===== src/rtl/noc_test_node_pkg.sv =====
// Shared NoC constants: flit width, coordinate width, header field offsets,
// TX state encoding and the body-flit payload layout.
package noc_test_node_pkg;

    localparam int unsigned NOC_DATA_WIDTH = 32;
    localparam int unsigned COORD_W        = 4;
    localparam int unsigned SEQ_W          = 8;
    localparam int unsigned IDX_W          = 8;

    localparam int unsigned DEST_X_LSB = 0;
    localparam int unsigned DEST_Y_LSB = 4;
    localparam int unsigned SRC_X_LSB  = 8;
    localparam int unsigned SRC_Y_LSB  = 12;
    localparam int unsigned SEQ_LSB    = 16;

    typedef enum logic [1:0] {
        TX_GAPWAIT = 2'd0,
        TX_SEND    = 2'd1,
        TX_DONE    = 2'd2
    } tx_state_e;

    // Body/tail payload occupying flit bits [23:0]
    typedef struct packed {
        logic [COORD_W-1:0] src_y;
        logic [COORD_W-1:0] src_x;
        logic [SEQ_W-1:0]   seq;
        logic [IDX_W-1:0]   idx;
    } body_fields_t;

endpackage


===== src/rtl/noc_test_node_rx.sv =====
// Ejection-side checker: always ready after reset, counts packets whose
// destination matches this node, saturating at 255.
module noc_test_node_rx
    import noc_test_node_pkg::*;
#(
    parameter int unsigned DATA_WIDTH = NOC_DATA_WIDTH,
    parameter int unsigned X_ID       = 0,
    parameter int unsigned Y_ID       = 0
) (
    input  logic                  clk,
    input  logic                  rst_n,
    input  logic                  receive_valid,
    input  logic [DATA_WIDTH-1:0] receive_flit,
    input  logic                  receive_is_header,
    input  logic                  receive_is_tail,
    output logic                  receive_ready,
    output logic [7:0]            receive_num
);

    localparam logic [COORD_W-1:0] MY_X = COORD_W'(X_ID);
    localparam logic [COORD_W-1:0] MY_Y = COORD_W'(Y_ID);

    logic               ready_q;
    logic [7:0]         num_q;
    logic               pkt_open_q;
    logic [COORD_W-1:0] dest_x_q;
    logic [COORD_W-1:0] dest_y_q;

    logic               fire_c;
    logic [COORD_W-1:0] cur_x_c;
    logic [COORD_W-1:0] cur_y_c;
    logic [COORD_W-1:0] chk_x_c;
    logic [COORD_W-1:0] chk_y_c;
    logic               pkt_end_c;
    logic               hit_c;
    logic               unused_flit;

    assign fire_c  = receive_valid && ready_q;
    assign cur_x_c = receive_flit[DEST_X_LSB +: COORD_W];
    assign cur_y_c = receive_flit[DEST_Y_LSB +: COORD_W];

    // A single-flit packet is checked against its own header fields
    assign chk_x_c   = receive_is_header ? cur_x_c : dest_x_q;
    assign chk_y_c   = receive_is_header ? cur_y_c : dest_y_q;
    assign pkt_end_c = fire_c && receive_is_tail && (receive_is_header || pkt_open_q);
    assign hit_c     = pkt_end_c && (chk_x_c == MY_X) && (chk_y_c == MY_Y);

    assign unused_flit = ^receive_flit;

    always_ff @(posedge clk) begin
        if (!rst_n) begin
            ready_q    <= 1'b0;
            num_q      <= '0;
            pkt_open_q <= 1'b0;
            dest_x_q   <= '0;
            dest_y_q   <= '0;
        end else begin
            ready_q <= 1'b1;
            if (fire_c) begin
                if (receive_is_header) begin
                    dest_x_q   <= cur_x_c;
                    dest_y_q   <= cur_y_c;
                    pkt_open_q <= !receive_is_tail;
                end else if (receive_is_tail) begin
                    pkt_open_q <= 1'b0;
                end
            end
            if (hit_c && (num_q != 8'hFF)) begin
                num_q <= num_q + 8'd1;
            end
        end
    end

    assign receive_ready = ready_q;
    assign receive_num   = num_q;

endmodule


===== src/rtl/noc_test_node.sv =====
// NoC leaf endpoint: injects NUM_PKTS wormhole packets of PKT_LEN flits to a
// fixed destination and counts packets ejected to this node.
module noc_test_node
    import noc_test_node_pkg::*;
#(
    parameter int unsigned DATA_WIDTH = NOC_DATA_WIDTH,
    parameter int unsigned X_ID       = 0,
    parameter int unsigned Y_ID       = 0,
    parameter int unsigned DEST_X_ID  = 1,
    parameter int unsigned DEST_Y_ID  = 1,
    parameter int unsigned PKT_LEN    = 4,
    parameter int unsigned NUM_PKTS   = 16,
    parameter int unsigned GAP        = 2
) (
    input  logic                  noc_clk,
    input  logic                  noc_rst_n,
    input  logic                  receive_valid,
    output logic                  receive_ready,
    input  logic [DATA_WIDTH-1:0] receive_flit,
    input  logic                  receive_is_header,
    input  logic                  receive_is_tail,
    output logic                  sender_valid,
    input  logic                  sender_ready,
    output logic [DATA_WIDTH-1:0] sender_flit,
    output logic                  sender_is_header,
    output logic                  sender_is_tail,
    output logic [7:0]            receive_num
);

    localparam logic [COORD_W-1:0] MY_X   = COORD_W'(X_ID);
    localparam logic [COORD_W-1:0] MY_Y   = COORD_W'(Y_ID);
    localparam logic [COORD_W-1:0] DST_X  = COORD_W'(DEST_X_ID);
    localparam logic [COORD_W-1:0] DST_Y  = COORD_W'(DEST_Y_ID);
    localparam int unsigned        GAP_W  = (GAP < 2) ? 1 : $clog2(GAP);
    localparam logic [IDX_W-1:0]   LAST_IDX = IDX_W'(PKT_LEN - 1);

    function automatic logic [DATA_WIDTH-1:0] header_flit(input logic [SEQ_W-1:0] seq);
        logic [DATA_WIDTH-1:0] f;
        f = '0;
        f[DEST_X_LSB +: COORD_W] = DST_X;
        f[DEST_Y_LSB +: COORD_W] = DST_Y;
        f[SRC_X_LSB  +: COORD_W] = MY_X;
        f[SRC_Y_LSB  +: COORD_W] = MY_Y;
        f[SEQ_LSB    +: SEQ_W]   = seq;
        return f;
    endfunction

    function automatic logic [DATA_WIDTH-1:0] body_flit(input logic [IDX_W-1:0] idx,
                                                        input logic [SEQ_W-1:0] seq);
        body_fields_t b;
        b = '{src_y: MY_Y, src_x: MY_X, seq: seq, idx: idx};
        return DATA_WIDTH'(b);
    endfunction

    tx_state_e             state_q, state_d;
    logic [GAP_W-1:0]      gap_q, gap_d;
    logic [SEQ_W-1:0]      seq_q, seq_d;
    logic [IDX_W-1:0]      idx_q, idx_d;
    logic                  valid_q, valid_d;
    logic [DATA_WIDTH-1:0] flit_q, flit_d;
    logic                  hdr_q, hdr_d;
    logic                  tail_q, tail_d;
    logic                  gap_done_c;

    assign gap_done_c = (GAP == 0) || (gap_q == GAP_W'(GAP - 1));

    // TX next-state and next-output logic; outputs are the registered copies
    always_comb begin
        state_d = state_q;
        gap_d   = gap_q;
        seq_d   = seq_q;
        idx_d   = idx_q;
        valid_d = valid_q;
        flit_d  = flit_q;
        hdr_d   = hdr_q;
        tail_d  = tail_q;
        unique case (state_q)
            TX_GAPWAIT: begin
                if (gap_done_c) begin
                    gap_d   = '0;
                    idx_d   = '0;
                    valid_d = 1'b1;
                    flit_d  = header_flit(seq_q);
                    hdr_d   = 1'b1;
                    tail_d  = (PKT_LEN == 1);
                    state_d = TX_SEND;
                end else begin
                    gap_d = gap_q + GAP_W'(1);
                end
            end
            TX_SEND: begin
                if (valid_q && sender_ready) begin
                    if (tail_q) begin
                        valid_d = 1'b0;
                        flit_d  = '0;
                        hdr_d   = 1'b0;
                        tail_d  = 1'b0;
                        if ((32'(seq_q) + 32'd1) < NUM_PKTS) begin
                            seq_d   = seq_q + SEQ_W'(1);
                            state_d = TX_GAPWAIT;
                        end else begin
                            state_d = TX_DONE;
                        end
                    end else begin
                        idx_d  = idx_q + IDX_W'(1);
                        flit_d = body_flit(idx_q + IDX_W'(1), seq_q);
                        hdr_d  = 1'b0;
                        tail_d = ((idx_q + IDX_W'(1)) == LAST_IDX);
                    end
                end
            end
            TX_DONE: begin
                valid_d = 1'b0;
                flit_d  = '0;
                hdr_d   = 1'b0;
                tail_d  = 1'b0;
            end
            default: begin
                state_d = TX_GAPWAIT;
                gap_d   = '0;
            end
        endcase
    end

    always_ff @(posedge noc_clk) begin
        if (!noc_rst_n) begin
            state_q <= TX_GAPWAIT;
            gap_q   <= '0;
            seq_q   <= '0;
            idx_q   <= '0;
            valid_q <= 1'b0;
            flit_q  <= '0;
            hdr_q   <= 1'b0;
            tail_q  <= 1'b0;
        end else begin
            state_q <= state_d;
            gap_q   <= gap_d;
            seq_q   <= seq_d;
            idx_q   <= idx_d;
            valid_q <= valid_d;
            flit_q  <= flit_d;
            hdr_q   <= hdr_d;
            tail_q  <= tail_d;
        end
    end

    assign sender_valid     = valid_q;
    assign sender_flit      = flit_q;
    assign sender_is_header = hdr_q;
    assign sender_is_tail   = tail_q;

    noc_test_node_rx #(
        .DATA_WIDTH (DATA_WIDTH),
        .X_ID       (X_ID),
        .Y_ID       (Y_ID)
    ) u_rx (
        .clk               (noc_clk),
        .rst_n             (noc_rst_n),
        .receive_valid     (receive_valid),
        .receive_flit      (receive_flit),
        .receive_is_header (receive_is_header),
        .receive_is_tail   (receive_is_tail),
        .receive_ready     (receive_ready),
        .receive_num       (receive_num)
    );

endmodule


===== config.mk =====
export PLATFORM = asap7
export DESIGN_NAME = noc_test_node
export DESIGN_NICKNAME = d
export VERILOG_FILES = /design/src/rtl/noc_test_node_pkg.sv /design/src/rtl/noc_test_node_rx.sv /design/src/rtl/noc_test_node.sv
export SDC_FILE = /design/constraint.sdc
export NUM_CORES = 1
export LEC_CHECK = 0
export ABC_CLOCK_PERIOD_IN_PS = 220
export BUFFER_PORTS_ARGS = -buffer_cell BUFx2_ASAP7_75t_R
export CORE_MARGIN = 1
export CORE_UTILIZATION = 45
export CORNER = BC
export DETAILED_ROUTE_END_ITERATION = 16
export PLACE_DENSITY = 0.7
export REMOVE_ABC_BUFFERS = 1
export SYNTH_ARGS = -nofsm -noshare
export SYNTH_HDL_FRONTEND = slang
export SYNTH_HIERARCHICAL = 1
export SYNTH_MINIMUM_KEEP_SIZE = 0
export SYNTH_SLANG_ARGS = --single-unit

===== constraint.sdc =====
# times in ps, capacitances in fF
create_clock -name noc_clk -period 220 [get_ports noc_clk]
set_input_delay 22 -clock noc_clk [delete_from_list [all_inputs] [get_ports noc_clk]]
set_output_delay 22 -clock noc_clk [all_outputs]
set_load 2 [all_outputs]

===== asap7_excerpts/config.mk =====
# Some lines of asap7/config.mk
# The design's config.mk overrides what is set with ?=.
export DONT_USE_CELLS          = *x1p*_ASAP7* *xp*_ASAP7*
export DONT_USE_CELLS          += SDF* ICG*
export MIN_ROUTING_LAYER       ?= M2
export MIN_CLK_ROUTING_LAYER   ?= M4
export MAX_ROUTING_LAYER       ?= M7

===== asap7_excerpts/tech.lef =====
# Some lines of asap7/lef/asap7_tech_1x_201209.lef
LAYER M2
  TYPE ROUTING ;
  DIRECTION HORIZONTAL ;
  WIDTH 0.018 ;
  PITCH 0.045 0.036 ;
END M2
LAYER M3
  TYPE ROUTING ;
  DIRECTION VERTICAL ;
  PITCH 0.036 ;
  WIDTH 0.018 ;
END M3
LAYER M4
  TYPE ROUTING ;
  DIRECTION HORIZONTAL ;
  PITCH 0.048 ;
  WIDTH 0.024 ;
END M4
LAYER M5
  TYPE ROUTING ;
  DIRECTION VERTICAL ;
  PITCH 0.048 ;
  WIDTH 0.024 ;
END M5
LAYER M6
  TYPE ROUTING ;
  DIRECTION HORIZONTAL ;
  PITCH 0.064 ;
  WIDTH 0.032 ;
END M6
LAYER M7
  TYPE ROUTING ;
  DIRECTION VERTICAL ;
  PITCH 0.064 ;
  WIDTH 0.032 ;
  TYPE ROUTING ;
  DIRECTION VERTICAL ;
END M7
# Some lines of asap7/lef/asap7sc7p5t_28_R_1x_220121a.lef
SITE asap7sc7p5t
  CLASS CORE ;
  SIZE 0.054 BY 0.270 ;
END asap7sc7p5t

===== asap7_excerpts/setRC.tcl =====
# Some lines of asap7/setRC.tcl
# kohm/um and fF/um, for estimates until the routed wires are extracted.
set_layer_rc -layer M2 -resistance 4.62311E-02 -capacitance 1.84542E-01
set_layer_rc -layer M3 -resistance 3.63251E-02 -capacitance 1.53955E-01
set_layer_rc -layer M4 -resistance 2.03083E-02 -capacitance 1.89434E-01
set_layer_rc -layer M5 -resistance 1.93005E-02 -capacitance 1.71593E-01
set_layer_rc -layer M6 -resistance 1.18619E-02 -capacitance 1.76146E-01
set_layer_rc -layer M7 -resistance 1.25311E-02 -capacitance 1.47030E-01
set_wire_rc -signal -resistance 3.23151E-02 -capacitance 1.73323E-01
set_wire_rc -clock -resistance 5.13971E-02 -capacitance 1.44549E-01

===== asap7_excerpts/cells.lib =====
/* Excerpt of the cell library that the flow read, with its values unchanged. Cells: for some kinds
   of gate, the type with the most instances after synthesis. It also covers part of the worst setup
   path after synthesis. Delay tables are given for some arcs of that path, cut to the rows and
   columns near its slews and loads. Of an arc's conditions, only those that set its delay on the
   path are kept. Further tables are examples, with their first few index points only. All files
   have the units and conditions of the first. Everything else is left out. */
/* asap7/lib/NLDM/asap7sc7p5t_AO_RVT_FF_nldm_211120.lib.gz */
library (asap7sc7p5t_AO_RVT_FF_nldm_211120) {
  delay_model : table_lookup;
  capacitive_load_unit (1,ff);
  leakage_power_unit : "1pW";
  time_unit : "1ps";
  voltage_unit : "1V";
  input_threshold_pct_fall : 50;
  input_threshold_pct_rise : 50;
  nom_temperature : 0;
  nom_voltage : 0.77;
  output_threshold_pct_fall : 50;
  output_threshold_pct_rise : 50;
  slew_lower_threshold_pct_fall : 10;
  slew_lower_threshold_pct_rise : 10;
  slew_upper_threshold_pct_fall : 90;
  slew_upper_threshold_pct_rise : 90;
  operating_conditions (PVT_0P77V_0C) {
    process : 1;
    temperature : 0;
    voltage : 0.77;
  }
  lu_table_template (delay_template_7x7_x1) {
    variable_1 : input_net_transition;
    variable_2 : total_output_net_capacitance;
  }
  cell (AO32x1_ASAP7_75t_R) {
    area : 0.11664;
    pin (Y) {
      direction : output;
      function : "(A1 * A2 * A3) + (B1 * B2)";
      timing () {
        related_pin : "A3";
        timing_sense : positive_unate;
        timing_type : combinational;
        when : "(A1 * A2 * B1 * !B2)";
        cell_fall (delay_template_7x7_x1) {
          index_1 ("10, 20, 40");
          index_2 ("0.72, 1.44");
          values ( \
            "22.9858, 25.4616", \
            "25.3954, 27.8719", \
            "29.5732, 32.0633" \
          );
        }
      }
    }
    pin (A1) {
      direction : input;
      capacitance : 0.555933;
    }
    pin (A2) {
      direction : input;
      capacitance : 0.469737;
    }
    pin (A3) {
      direction : input;
      capacitance : 0.517448;
    }
    pin (B1) {
      direction : input;
      capacitance : 0.485909;
    }
    pin (B2) {
      direction : input;
      capacitance : 0.443089;
    }
  }
}
/* asap7/lib/NLDM/asap7sc7p5t_INVBUF_RVT_FF_nldm_220122.lib.gz */
library (asap7sc7p5t_INVBUF_RVT_FF_nldm_211120) {
  lu_table_template (delay_template_7x7_x1) {
    variable_1 : input_net_transition;
    variable_2 : total_output_net_capacitance;
  }
  cell (BUFx3_ASAP7_75t_R) {
    area : 0.08748;
    pin (Y) {
      direction : output;
      function : "A";
      timing () {
        related_pin : "A";
        timing_sense : positive_unate;
        timing_type : combinational;
        cell_fall (delay_template_7x7_x1) {
          index_1 ("10, 20, 40");
          index_2 ("5.76, 11.52, 23.04");
          values ( \
            "18.1104, 22.91, 31.9999", \
            "21.196, 26.0084, 35.091", \
            "26.0286, 30.9357, 40.0614" \
          );
        }
      }
    }
    pin (A) {
      direction : input;
      capacitance : 0.693513;
    }
  }
  cell (INVx1_ASAP7_75t_R) {
    area : 0.04374;
    leakage_power () {
      value : 32.6162;
    }
    pin (Y) {
      direction : output;
      function : "!A";
      timing () {
        related_pin : "A";
        timing_sense : negative_unate;
        timing_type : combinational;
        cell_fall (delay_template_7x7_x1) {
          index_1 ("10, 20, 40");
          index_2 ("2.88, 5.76, 11.52");
          values ( \
            "11.3697, 17.9746, 31.2557", \
            "14.3589, 21.2492, 34.4354", \
            "18.6943, 27.2499, 40.9069" \
          );
        }
      }
    }
    pin (A) {
      direction : input;
      capacitance : 0.683716;
    }
  }
}
/* asap7/lib/NLDM/asap7sc7p5t_SIMPLE_RVT_FF_nldm_211120.lib.gz */
library (asap7sc7p5t_SIMPLE_RVT_FF_nldm_250407) {
  lu_table_template (delay_template_7x7) {
    variable_1 : input_net_transition;
    variable_2 : total_output_net_capacitance;
  }
  cell (AND2x2_ASAP7_75t_R) {
    area : 0.08748;
    cell_leakage_power : 91.3895;
    leakage_power () {
      value : 91.3895;
    }
    pin (Y) {
      direction : output;
      function : "(A * B)";
      timing () {
        related_pin : "B";
        timing_sense : positive_unate;
        timing_type : combinational;
        cell_rise (delay_template_7x7) {
          index_1 ("10, 20");
          index_2 ("1.44, 2.88");
          values ( \
            "16.0074, 18.5079", \
            "18.674, 21.1732" \
          );
        }
      }
    }
    pin (A) {
      direction : input;
      capacitance : 0.565527;
    }
    pin (B) {
      direction : input;
      capacitance : 0.577011;
    }
  }
}
/* asap7/lib/NLDM/asap7sc7p5t_SEQ_RVT_FF_nldm_220123.lib */
library (asap7sc7p5t_SEQ_RVT_FF_nldm_220123) {
  lu_table_template (delay_template_7x7) {
    variable_1 : input_net_transition;
    variable_2 : total_output_net_capacitance;
  }
  power_lut_template (passive_power_template_7x1) {
    variable_1 : input_transition_time;
  }
  cell (DFFHQNx1_ASAP7_75t_R) {
    area : 0.2916;
    leakage_power () {
      value : 150.698;
    }
    pin (QN) {
      direction : output;
      function : "IQN";
      timing () {
        related_pin : "CLK";
        timing_sense : non_unate;
        timing_type : rising_edge;
        cell_rise (delay_template_7x7) {
          index_1 ("5, 10, 20");
          index_2 ("2.88, 5.76");
          values ( \
            "42.5329, 51.6495", \
            "44.0722, 53.2093", \
            "46.6707, 55.7888" \
          );
        }
      }
    }
    pin (CLK) {
      direction : input;
      capacitance : 0.52201;
      internal_power () {
        when : "(!D * !QN)";
        fall_power (passive_power_template_7x1) {
          index_1 ("5, 10");
          values ( \
            "0.729938, 0.724046" \
          );
        }
      }
    }
    pin (D) {
      direction : input;
      capacitance : 0.62135;
    }
    ff (IQN,IQNN) {
      clocked_on : "CLK";
      next_state : "!D";
    }
  }
}

Yosys cells after proc, flatten, opt, wreduce, memory -nomap -nowiden
Index checks and enable logic that the tools add are counted.
{"block": "totals", "regBits": 72, "word_cells": 80, "in_bits": 38}
{"block": "classes", "reduce_logical": 22, "order_cmp": 1, "n_bitwise": 1, "n_eq_ne": 8, "muxes": 30, "n_addsub": 5}
{"op": "$pmux W32 S3", "count": 1}
{"op": "$mux W32", "count": 2}
{"op": "$add A8 B1 Y8 const B", "count": 3}
{"op": "$mux W8", "count": 3}
{"op": "$mux W16", "count": 1}
{"op": "$pmux W8 S2", "count": 1}
{"op": "$reduce_and A4 Y1", "count": 4}
{"op": "$mux W1", "count": 11}
{"op": "$add A8 B1 Y9 const B", "count": 1}
{"op": "$lt A9 B5 Y1 const B", "count": 1}
{"op": "$pmux W1 S3", "count": 3}
{"op": "$eq A8 B2 Y1 const B", "count": 1}
{"op": "$logic_not A4 Y1", "count": 2}
{"op": "$mux W2", "count": 4}
{"op": "$mux W4", "count": 2}
{"op": "$ne A2 B2 Y1 const B", "count": 4}
{"op": "$ne A8 B8 Y1 const B", "count": 1}
{"op": "$logic_and A1 B1 Y1", "count": 7}
{"op": "$pmux W2 S3", "count": 1}
{"op": "$reduce_bool A2 Y1", "count": 2}
{"op": "$reduce_and A3 Y1", "count": 1}
{"op": "$reduce_bool A3 Y1", "count": 1}
{"op": "$eq A2 B1 Y1 const B", "count": 1}
{"op": "$eq A2 B2 Y1 const B", "count": 1}
{"op": "8 further kinds", "count": 8}

Logic depth before layout (Yosys ltp)
{"block": "depth", "depth_word": 6, "ltp_mapped": 7}

Cells and area by module
Netlist, hierarchy kept.
{"module": "noc_test_node", "cells_per_inst": 241, "area_per_inst_um2": 31.230, "n_inst": 1}
{"module": "noc_test_node_rx", "cells_per_inst": 102, "area_per_inst_um2": 12.918, "n_inst": 1}

Worst setup path before layout
Ideal clock, no wire load.
{"block": "synth_timing", "path_kind": "flip-flop to flip-flop", "from": "reg state_q[0]", "to": "reg flit_q[16] (netlist: sender_flit[16])", "arrival_time_ps": 180.4, "n_path_buf": 2, "path_stages_with_launch": 8, "setup_slack_ps": 24.6, "required_time_ps": 205.0, "path_cell_list": "DFFHQNx1 -> INVx1 -> AND2x4 -> AO32x1 -> BUFx3 -> BUFx6f -> OAI22x1 -> AND2x2"}
{"block": "synth_between", "elab_chain_cells": 3, "word_cells_on_any_way": 8, "classes_between": "4 x eq/ne; 1 x mux; 3 x reduce/logical"}
{"item": "start: declaration", "line": "noc_test_node.sv:55", "text": "tx_state_e state_q, state_d;"}
{"item": "start signal: assignment", "line": "noc_test_node.sv:136", "text": "state_q <= state_d;"}
{"item": "$eq A2 B1 Y1, or another cell as far along", "line": "noc_test_node.sv:77", "text": "unique case (state_q)"}
{"item": "$ne A2 B2 Y1 (no line) or $reduce_bool A3 Y1 (tied branches)"}
{"item": "$reduce_and A3 Y1 (no line)"}
{"item": "end signal: assignment", "line": "noc_test_node.sv:141", "text": "flit_q <= flit_d;"}
{"item": "end: declaration", "line": "noc_test_node.sv:60", "text": "logic [DATA_WIDTH-1:0] flit_q, flit_d;"}
Parallel ways exist; a longest one is shown, timed or not.
A chain may end at the register's enable or synchronous reset.

Worst setup path in the final report
{"block": "layout_timing", "from": "reg state_q[0]", "to": "reg flit_q[0] (netlist: sender_flit[0])"}
Same word-level chain as after synthesis.

The excerpt's cells in the synthesized netlist
{"cell": "DFFHQNx1", "count": 64, "total_area_um2": 18.662}
{"cell": "INVx1", "count": 50, "total_area_um2": 2.187}
{"cell": "AND2x2", "count": 27, "total_area_um2": 2.362}
{"cell": "BUFx3", "count": 3, "total_area_um2": 0.262}
{"cell": "AO32x1", "count": 2, "total_area_um2": 0.233}
{"cell": "other types (31)", "count": 197, "total_area_um2": 20.441}
{"cell": "all cells", "count": 343, "total_area_um2": 44.148}

Worst setup path after synthesis, arc by arc
Ideal clock, no wire load.
{"block": "synth_path_start", "path_kind": "flip-flop to flip-flop", "launch_clk_at_ps": 0.0}
{"cell": "DFFHQNx1", "arc": "CLK -> QN", "edges": "rise -> rise", "input_transition_ps": 0.0, "output_load_fF": 4.43, "arc_delay_ps": 45.9}
{"cell": "INVx1", "arc": "A -> Y", "edges": "rise -> fall", "input_transition_ps": 34.6, "output_load_fF": 3.30, "arc_delay_ps": 18.7}
{"cell": "AND2x4", "arc": "B -> Y", "edges": "fall -> fall", "input_transition_ps": 23.6, "output_load_fF": 5.21, "arc_delay_ps": 20.8}
{"cell": "AO32x1", "arc": "A3 -> Y", "edges": "fall -> fall", "input_transition_ps": 10.7, "output_load_fF": 1.27, "arc_delay_ps": 25.1}
{"cell": "BUFx3", "arc": "A -> Y", "edges": "fall -> fall", "input_transition_ps": 11.7, "output_load_fF": 9.74, "arc_delay_ps": 21.9}
{"cell": "BUFx6f", "arc": "A -> Y", "edges": "fall -> fall", "input_transition_ps": 19.1, "output_load_fF": 13.34, "arc_delay_ps": 21.3}
{"cell": "OAI22x1", "arc": "A2 -> Y", "edges": "fall -> rise", "input_transition_ps": 15.0, "output_load_fF": 0.58, "arc_delay_ps": 9.5}
{"cell": "AND2x2", "arc": "B -> Y", "edges": "rise -> rise", "input_transition_ps": 19.7, "output_load_fF": 0.62, "arc_delay_ps": 17.2}
{"block": "synth_capture", "arrival_time_ps": 180.4, "required_time_ps": 205.0, "setup_slack_ps": 24.6}

==> results.txt <==
- In this run the cell area of the synthesized design comes to ~44 um2.
* Clock latency on the worst-skew pair: 44 ps
* Final hold vios: 0
- Number of vias after detailed routing: 2,994
* Worst Path Arrival: approximately 240 ps
- Clock tree from TritonCTS: built
- Setup skew after layout: ~3.5 ps
- Net count of the finished layout: between 400 and 500
- For the worst setup path, the data required time is ~260 ps.
- STA classifies the critical path startpoint as a flop.
- Total M4 wirelength after detailed routing: roughly 66 um
* Setup slack after layout: around 18 ps
- After detailed routing, the average wire length per cell comes to approximately 1.6 um.
- Detailed-routing iteration count for the pre-antenna-repair pass: 2
- Vias in the first global route: between 2k and 3k
- For the pin with the worst max-slew slack, the measured transition is a little over 100 ps.
- For this run, the top clock speed supported by timing is 4953 MHz.
- Type of the worst min-delay path: input port to flop
- Synthesized instance count: 343
- The congestion estimate from routability-driven global placement came to around 0.51.
* Number of DRC markers in iteration 0: 38
- Subtracting the final worst setup slack from the clock period gives between 200 and 250 ps.
- Period Utilization, post-route: about 92%
- After detailed routing, the number of remaining DRC violations is 0.
- CP cell instances: INVx1, AND2x4, AO32x1, BUFx6f, OA211x2, NOR2x1
- Largest driver fanout on the critical path: 23
* Area taken by flip-flops and latches: around 19 um2
- In this run the clock root is driven by a BUFx2.
- Comb power frac: between 10% and 20%
- Row count: 36
* Synth async-reset ratio: 0%
- Half-perimeter wire length of the detailed placement result: around 550 um
- Total I/O pin count: between 80 and 90
- RSZ-0062 raised after global routing: no
* Die boundary height: ~12 um
* Clock-pin slew on the worst setup and hold paths: between 20 and 25 ps
* Sequential share of power: slightly below 50%
- For this run, the leading register cell type out of synthesis is DFFHQNx1.
* Clock group share of total power: a little under two fifths
- The number of hold buffers added after CTS was 9.
- Setup TNS: 0 ps
* Static Leak: 32.29 nW
- From synthesis to final layout, the design area changed by 17.24%.
- Post-synthesis sequential element count: 64
- The number of pins with negative max-slew slack in the final report came to 0.
* Utilization after layout: 54.18%
- The H-tree was split into 3 levels.
- Multi-input gate area in the final layout: around 21 um2
- In this run the remaining antenna-violating nets after routing total 0.
- The number of gates resized after CTS was 0.
* Post-synthesis sequential area ratio: roughly 42%
* Maximum number of pins on one net before global-route repair: 31
* Number of diodes: 0
- GRT Util Overall: under 10%
- Switching Fraction: ~26%
- Once layout is done, the placed cells without fillers occupy between 50 and 60 um2.
* Final count of negative-setup-slack endpoints: 0
- Inst Count DP: approximately 460
* Standard cell core area: 95.53 um2
- In the detailed route, the total length drawn on M3 is 353 um.
- The finished layout holds 482 standard cells, fillers aside.
- Die outline width: roughly 12 um
* Buffer and inverter count on the worst path: 2
* Largest stage delay on the critical path: around 54 ps
- Number of sinks on the clock net: 64
* Max cap viols: 0
- Total placed instance area: 49.24 um2
- Power Density: ~18,000 nW/um2
* Number of distinct standard cells referenced by the synthesized netlist: 36
* Global route total overflow: 0
* Post-CTS Setup Inserts: 0
* Result of the run: completed
- The worst pin sits at a relative slew slack of approximately two thirds.
* Number of clock buffers inserted by TritonCTS: 9
- STA classifies the critical path endpoint as a flop.
* Power Internal: approximately 0.0007 W
- Net switching power: between 0.0002 and 0.00025 W
- Overall die area: roughly 140 um2
* Setup Slack @ Placement: roughly 19 ps
- After detailed routing, the total wire length is 761 um.
- Yosys printed 33 warnings.
- In this run the tool buffered the top-level ports with 49 buffer cells.
* Fillers: 530
- Ratio of routed vias to standard cells: 6.212
- Worst-path cell with the longest stage delay: DFFHQNx1
* Initial core utilization: approximately 46%
- Classification of the worst setup path: flop to flop
* First-pass GRT wire length: between 1000 and 1500 um
- IR drop worst, VDD: roughly 5000 uV
- Post-synthesis area per instance: about 0.13 um2
* Category of cells accounting for the largest share of critical-path delay: compound AO/OA/AOI/OAI gates
- Of the cells placed in the final design, the portion with a size suffix greater than 1 is 39.51%.
- M2 wire length: 317 um
- Clk buf depth: 2
==> cell type report <==
cell class	instances	share of cell area, %
Timing Repair Buffer	72	10.76
Sequential cell	64	36.06
Tap cell	72	4.056
Multi-Input combinational cell	200	40.51
Inverter	51	4.338
Clock buffer	15	3.606
Tie cell	8	0.6761
==> logic make-up after synthesis <==
| kind of cell | after synthesis | share of synthesized area (%) |
|---|---|---|
| buf+inv | 78 | 10.14 |
| simple gates | 123 | 26.39 |
| xor+xnor | 4 | 1.453 |
| compound gates | 73 | 19.65 |
| flops | 64 | 42.27 |
| other cells | 1 | 0.09908 |
==> final timing paths <==
path,cells after the start,to,start,slack [ps]
hold / removal,2,gap_done_c$_SDFFE_PN0N_,noc_rst_n,3
setup reg to reg,6,sender_flit[0]$_SDFFE_PN0P_,state_q[0]$_SDFFE_PN0P_,18
hold reg to reg,1,seq_q[3]$_SDFFE_PN0P_,seq_q[3]$_SDFFE_PN0P_,46
setup / recovery,6,sender_flit[0]$_SDFFE_PN0P_,state_q[0]$_SDFFE_PN0P_,18
==> metal layers <==
layer | share of wire [%] | vias to the layer above | global-route usage [%]
M1 | - | 1253 | -
M2 | 42 | 1589 | 15.23
M3 | 46 | 123 | 13.55
M4 | 8.7 | 29 | 3.065
M5 | 3.3 | 0 | 1.827
M6 | 0 | 0 | 0
M7 | 0 | - | 0
==> sequential cells by signal (all words and copies together), names as in the netlist <==
| name | flops |
|---|---|
| sender_flit | 24 |
| idx_q | 8 |
| seq_q | 8 |
| u_rx/receive_num | 8 |
| u_rx/dest_x_q | 4 |
| u_rx/dest_y_q | 4 |
| state_q | 2 |
| gap_done_c | 1 |
| sender_is_header | 1 |
| sender_is_tail | 1 |
| sender_valid | 1 |
| u_rx/pkt_open_q | 1 |
| u_rx/receive_ready | 1 |
==> placed cells by master (no fill, tap or decap), drive strengths merged, types with 9 or more instances in the layout <==
cell type and count:
AND2 28, OAI22 18, OR3 11, NAND2 20
NOR2 26, OA21 17, OAI21 9, OA211 12
AND3 10, DFFHQN 64, INV 51, BUF 87
==> synthesized netlist by cell type (4+ instances only) <==
cell type	n	share of area [%]
OAI21x1	9	2.4
OR4x1	4	0.92
OAI22x1	18	5.9
AO21x1	5	0.99
AND5x1	5	1.3
OR2x2	5	0.99
OR3x1	10	2.0
AND4x1	8	1.8
INVx1	50	5.0
BUFx2	21	3.5
AND2x2	27	5.4
NOR2x1	25	5.0
OA21x2	17	3.9
AOI21x1	6	1.6
AND3x1	10	2.0
OA211x2	12	3.2
NAND2x1	20	4.0
DFFHQNx1	64	42
==> power groups by stage <==
stage | combinational (W) | clock, W | sequential, W
after floorplan | 0.0000823 | 0 | 0.000479
after global placement | 0.000119 | 0 | 0.000480
after detailed placement | 0.000119 | 0 | 0.000480
after CTS | 0.000123 | 0.000364 | 0.000463
after global routing | 0.000128 | 0.000378 | 0.000464
final | 0.000123 | 0.000359 | 0.000463
==> through the flow <==
step | total power (W) | hold WS (ps)
after CTS | 0.0009503 | 0.9529
after global placement | 0.0005988 | 45.81
after floorplan | 0.0005617 | 12.80
final | 0.0009444 | 2.679
after global routing | 0.0009700 | 0.2533
after detailed placement | 0.0006000 | 45.75
No activity file was read; power rests on OpenSTA's default activity.
